`src/rtl/change_dispenser.sv`:
```
// rtl/change_dispenser.sv - greedy quarter/dime/nickel payout with per-coin inventory
module change_dispenser #(
  parameter int WIDTH      = 8,
  parameter int STOCK_W    = 6,
  parameter int INIT_STOCK = 10,
  parameter int MAX_STOCK  = 63
) (
  input  logic               clk,
  input  logic               reset,
  input  logic               start,
  input  logic [WIDTH-1:0]   balance,
  output logic               eject_valid,
  output logic [2:0]         eject_coin,
  input  logic               eject_ack,
  input  logic               refill,
  input  logic [2:0]         refill_coin,
  output logic               busy,
  output logic               done,
  output logic               fault,
  output logic [WIDTH-1:0]   remaining,
  output logic [STOCK_W-1:0] stock_q,
  output logic [STOCK_W-1:0] stock_d,
  output logic [STOCK_W-1:0] stock_n
);

  typedef enum logic [2:0] {IDLE, SELECT, EJECT, DONE, FAULT} state_t;

  localparam logic [2:0] COIN_Q = 3'b100;
  localparam logic [2:0] COIN_D = 3'b010;
  localparam logic [2:0] COIN_N = 3'b001;

  localparam logic [WIDTH-1:0] VAL_Q = WIDTH'(25);
  localparam logic [WIDTH-1:0] VAL_D = WIDTH'(10);
  localparam logic [WIDTH-1:0] VAL_N = WIDTH'(5);

  localparam logic [STOCK_W-1:0] STOCK_INIT = STOCK_W'(INIT_STOCK);
  localparam logic [STOCK_W-1:0] STOCK_MAX  = STOCK_W'(MAX_STOCK);
  localparam logic [STOCK_W-1:0] STOCK_ONE  = STOCK_W'(1);

  state_t             state_q, state_d;
  logic [WIDTH-1:0]   remaining_q, remaining_d;
  logic               eject_valid_q, eject_valid_d;
  logic [2:0]         eject_coin_q, eject_coin_d;
  logic [STOCK_W-1:0] qtr_q, qtr_d;
  logic [STOCK_W-1:0] dime_q, dime_d;
  logic [STOCK_W-1:0] nick_q, nick_d;

  logic               ack_fire;
  logic [2:0]         inc_vec;
  logic [2:0]         dec_vec;
  logic [WIDTH-1:0]   coin_value;

  // Refill wins against saturation only when it is not cancelled by a same-coin eject.
  function automatic logic [STOCK_W-1:0] next_stock(input logic [STOCK_W-1:0] cur,
                                                    input logic inc, input logic dec);
    if (inc && !dec) begin
      return (cur < STOCK_MAX) ? cur + STOCK_ONE : cur;
    end else if (dec && !inc) begin
      return cur - STOCK_ONE;
    end else begin
      return cur;
    end
  endfunction

  // Handshake completion, refill decode (one-hot only) and value of the coin in flight.
  always_comb begin
    ack_fire = (state_q == EJECT) && eject_valid_q && eject_ack;
    dec_vec  = ack_fire ? eject_coin_q : 3'b000;
    inc_vec  = 3'b000;
    if (refill && ((refill_coin == COIN_Q) || (refill_coin == COIN_D) || (refill_coin == COIN_N))) begin
      inc_vec = refill_coin;
    end
    case (eject_coin_q)
      COIN_Q:  coin_value = VAL_Q;
      COIN_D:  coin_value = VAL_D;
      COIN_N:  coin_value = VAL_N;
      default: coin_value = '0;
    endcase
  end

  // Inventory next-state: refills and acked ejects applied independently per denomination.
  always_comb begin
    qtr_d  = next_stock(qtr_q,  inc_vec[2], dec_vec[2]);
    dime_d = next_stock(dime_q, inc_vec[1], dec_vec[1]);
    nick_d = next_stock(nick_q, inc_vec[0], dec_vec[0]);
  end

  // Payout FSM: greedy selection against registered stock, one coin per handshake.
  always_comb begin
    state_d       = state_q;
    remaining_d   = remaining_q;
    eject_valid_d = eject_valid_q;
    eject_coin_d  = eject_coin_q;
    case (state_q)
      IDLE: begin
        if (start) begin
          remaining_d = balance;
          state_d     = SELECT;
        end
      end
      SELECT: begin
        if (remaining_q >= VAL_Q && qtr_q != '0) begin
          eject_coin_d = COIN_Q;
        end else if (remaining_q >= VAL_D && dime_q != '0) begin
          eject_coin_d = COIN_D;
        end else if (remaining_q >= VAL_N && nick_q != '0) begin
          eject_coin_d = COIN_N;
        end else begin
          eject_coin_d = 3'b000;
        end
        if (eject_coin_d != 3'b000) begin
          eject_valid_d = 1'b1;
          state_d       = EJECT;
        end else if (remaining_q == '0) begin
          state_d = DONE;
        end else begin
          state_d = FAULT;
        end
      end
      EJECT: begin
        if (ack_fire) begin
          remaining_d   = remaining_q - coin_value;
          eject_valid_d = 1'b0;
          eject_coin_d  = 3'b000;
          state_d       = SELECT;
        end
      end
      DONE:    state_d = IDLE;
      FAULT:   state_d = IDLE;
      default: state_d = IDLE;
    endcase
  end

  // State and datapath registers; reset aborts any payout without touching outputs' history.
  always_ff @(posedge clk) begin
    if (reset) begin
      state_q       <= IDLE;
      remaining_q   <= '0;
      eject_valid_q <= 1'b0;
      eject_coin_q  <= 3'b000;
      qtr_q         <= STOCK_INIT;
      dime_q        <= STOCK_INIT;
      nick_q        <= STOCK_INIT;
    end else begin
      state_q       <= state_d;
      remaining_q   <= remaining_d;
      eject_valid_q <= eject_valid_d;
      eject_coin_q  <= eject_coin_d;
      qtr_q         <= qtr_d;
      dime_q        <= dime_d;
      nick_q        <= nick_d;
    end
  end

  assign eject_valid = eject_valid_q;
  assign eject_coin  = eject_coin_q;
  assign busy        = (state_q != IDLE);
  assign done        = (state_q == DONE);
  assign fault       = (state_q == FAULT);
  assign remaining   = remaining_q;
  assign stock_q     = qtr_q;
  assign stock_d     = dime_q;
  assign stock_n     = nick_q;

endmodule

```
`config.mk`:
```
export PLATFORM = ihp-sg13g2
export DESIGN_NAME = change_dispenser
export DESIGN_NICKNAME = d
export VERILOG_FILES = /design/src/rtl/change_dispenser.sv
export SDC_FILE = /design/constraint.sdc
export NUM_CORES = 1
export LEC_CHECK = 0
export ABC_AREA = 1
export BUFFER_PORTS_ARGS = -buffer_cell sg13g2_buf_2
export CORE_MARGIN = 20
export CORE_UTILIZATION = 30
export CTS_CLUSTER_SIZE = 7
export DETAILED_ROUTE_END_ITERATION = 6
export PLACE_DENSITY = 0.57
export SLEW_MARGIN = 10
export SYNTH_ARGS = -nofsm -noshare
export SYNTH_HDL_FRONTEND = slang
export SYNTH_SLANG_ARGS = --single-unit
```
`constraint.sdc`:
```
create_clock -name clk -period 4 [get_ports clk]
set_input_delay 0.2 -clock clk [delete_from_list [all_inputs] [get_ports clk]]
set_output_delay 0.2 -clock clk [all_outputs]
set_load 0.03 [all_outputs]
```
==> impl_metrics.csv <==
group,metric,value,unit
outcome,status,"finished clean",
setup_path,slowest_delay,0.29,ns
setup_path,cp_max_fo,8,
power,p_leak,572,nW
floorplanning,die_w,161,µm
timing,period_minus_slack,1.73,ns
final_layout,fin_nets,468,
clock_tree,cts_root_buffer,"buf_4",
timing,drv_fanout,0,
timing,setup_viol,0,
route,drt-total-wl,9.25,mm
setup_path,setup.worst_path.end_class,"register",
global_route,grt_util_all_layers,4.90,%
setup_path,critical_path_cell_count,13,
clock_tree,insertion_delay,0.23,ns
clock_tree,clk_path_buf_depth,2,
yosys,yosysTopAreaCell,"dfrbpq_1",
place,place_congestion,0.498,
run,drv_cap,0,
yosys,synth_top_area_share,36.6,%
final_layout,antenna_cells,0,
global_route,grt_pass1_vias,2367,
floorplanning,ios,49,
global_route,grt.overflow.total,0,
timing,slew-limit-headroom,88.2,%
setup_path,path_cells,"nand2_2 -> nor3_2 -> nand2_2 -> nand2_2 -> buf_1 -> xnor2_1 -> nor2_1 -> a21oi_2 -> nand4_1 -> nand2_1 -> nand2_1 -> nor2_1 -> nor3_2",
timing,fin_crit_sh,43.3,%
timing,worst_pin_slew,0.297,ns
clock_tree,cts_tree,"done",
place,dp.cells,441,
clock_tree,numCtsBuffers,9,
setup_path,worst_r2r_path_depth,13,
floorplanning,std_cell_rows,31,
yosys,yosysSeqAreaShare,36.6,%
global_route,antenna_found_initial,0,
setup_path,reg2reg_to,"stock_d[5]",
route,viasPerCell,5.30,
yosys,ys_ff_latch,33,
floorplanning,core,0.0142,mm²
place,io_buffer_count,48,
floorplanning,tap_cells,0,
route,first_pass_iters,4,
yosys,ys_warn_count,1,
floorplanning,die-height,161,µm
timing,final.setup_skew,0.00391,ns
final_layout,syn2layout_area_growth,19.2,%
global_route,grt_pass1_wl,14.5,mm
final_layout,fill_cells,940,
global_route,grt_max_degree,9,
final_layout,drive_gt1_share,16.0,%
min_path,hold_depth,2,
yosys,synthTopCellsByArea,"dfrbpq_1 37%, nand2_1 11%, a21oi_1 7.2%, o21ai_1 7.0%, inv_1 5.9%",
clock_tree,ctsHoldBuffers,0,
setup_path,crit_required,4.12,ns
timing,tns,0,ns
clock_tree,clkSinkCount,33,
min_path,min_from,"reset",
min_path,worstHoldPathType,"in -> reg",
floorplanning,die_area,0.0261,mm²
setup_path,r2r_start,"state_q[1]",
timing,slew_viol_final,0,
final_layout,utilization,37.2,%
setup_path,crit_type,"reg -> reg",
clock_tree,cts_post_setup_buffers_inserted,0,
yosys,syn_area_per_cell,12.4,µm²
setup_path,cp_slowest_cell,"dfrbpq_1",
clock_tree,ctsResizeCount,0,
timing,fmax,577,MHz
setup_path,critPathLaunchType,"register",
yosys,synth.cell_area,0.00442,mm²
route,wl_per_cell,20.2,µm
yosys,ys_types,27,
setup_path,crit_buf_inv,1,
clock_tree,path_clk_slew,0.04,ns
yosys,synthCells,357,
route,vias,2422,
power,vdd_ir_drop_max,5.45,mV
route,dr.first_iter.drc_count,93,
route,ant_nets,0,
timing,rsz0062_at_grt,"no",
power,fin_total_pwr,1.32,mW
setup_path,r2r_setup_slack,2.27,ns
route,drc,0,
setup_path,cp_common_cell,"nand2_2",
floorplanning,initial_core_util,31.2,%
final_layout,final_cells,457,
setup_path,critPathTopFamily,"simple AND/OR/NAND/NOR gates",
place,dp_hpwl,7.45,mm
power,power.density,250,mW/mm²
clock_tree,htree_levels,3,
timing,final-hold-violation-count,0,
setup_path,crit_arrival,1.85,ns
min_path,min_to,"stock_d[5]",
layout make-up:
class | instances | area (µm²) | area share, %
Timing Repair Buffer | 57 | 501 | 9.50
Clock inverter | 7 | 38.1 | 0.723
Multi-Input combinational cell | 270 | 2480 | 47.1
Inverter | 48 | 261 | 4.96
Sequential cell | 33 | 1620 | 30.7
Clock buffer | 9 | 131 | 2.48
Tie cell | 33 | 240 | 4.54
worst max path at each step:
stage,start,endpoint,slack [ns]
6_report,state_q[1],stock_d[5],2.27
5_1_grt,state_q[1],stock_d[3],2.08
4_1_cts,state_q[1],stock_d[5],2.26
3_5_place_dp,state_q[1],stock_d[5],2.27
3_3_place_gp,state_q[1],stock_d[5],2.34
2_1_floorplan,eject_coin[0],remaining[7],2.57
registers in the layout (all words and copies together), names as in the netlist:
register / cells
remaining: 8
stock_d: 6
stock_n: 6
stock_q: 6
eject_coin: 3
state_q: 3
eject_valid: 1
cells in the mapped netlist (all sizes together):
master	count
a21o	2
a21oi	38
a22oi	1
and2	1
and3	1
buf	5
dfrbpq	33
inv	48
nand2	74
nand2b	13
nand3	26
nand3b	3
nand4	12
nor2	32
nor2b	4
nor3	7
nor4	3
o21ai	34
tiehi	1
xnor2	16
xor2	3
placed cells by master (no fill, tap or decap), types with 3 or more instances in the layout:
master	netlist	final
a21oi_1	35	35
a21oi_2	3	3
buf_1	4	9
buf_2	0	48
buf_4	0	9
dfrbpq_1	33	33
inv_1	48	55
nand2_1	65	65
nand2_2	9	9
nand2b_1	12	12
nand3_1	26	26
nand3b_1	3	3
nand4_1	12	12
nor2_1	31	31
nor2b_1	4	4
nor3_1	5	5
nor4_1	3	3
o21ai_1	34	34
tiehi	1	33
xnor2_1	16	16
xor2_1	3	3
metrics by stage:
stage	instance area, µm²	hold WS (ns)	setup slack [ns]
6_report	5270	0.164	2.27
5_1_grt	5270	0.151	2.08
3_3_place_gp	5100	0.298	2.34
3_5_place_dp	5100	0.306	2.27
4_1_cts	5270	0.159	2.26
2_1_floorplan	4650	0.348	2.57
power breakdown:
part | switching (mW) | internal [mW]
Combinational | 0.351 | 0.199
Clock | 0.0906 | 0.0877
Sequential | 0.0615 | 0.529
Total | 0.503 | 0.816
worst reg2reg max path: cells and delay by family (launching register included):
family	cells	stage delay (ns)
buf+inv	1	0.16
xor+xnor	1	0.15
simple gates	10	0.93
compound gates	1	0.11
flops	1	0.29
cell families after synthesis:
logic type / Yosys count / synth area share [%]
other: 1 / 0.164
AND/OR/NAND/NOR: 176 / 34.0
buffers and inverters: 53 / 7.10
AO/OA/AOI/OAI: 75 / 16.0
XOR/XNOR: 19 / 6.24
flip-flops: 33 / 36.6
layer usage:
metal / vias to the layer above / track usage, % / routed length, µm
Metal1: 1374 / - / -
Metal2: 1035 / 11.7 / 4970
Metal3: 13 / 8.27 / 4230
Metal4: 0 / 0 / 42
Metal5: - / 0 / 0
(Power assumes the default switching activity.)
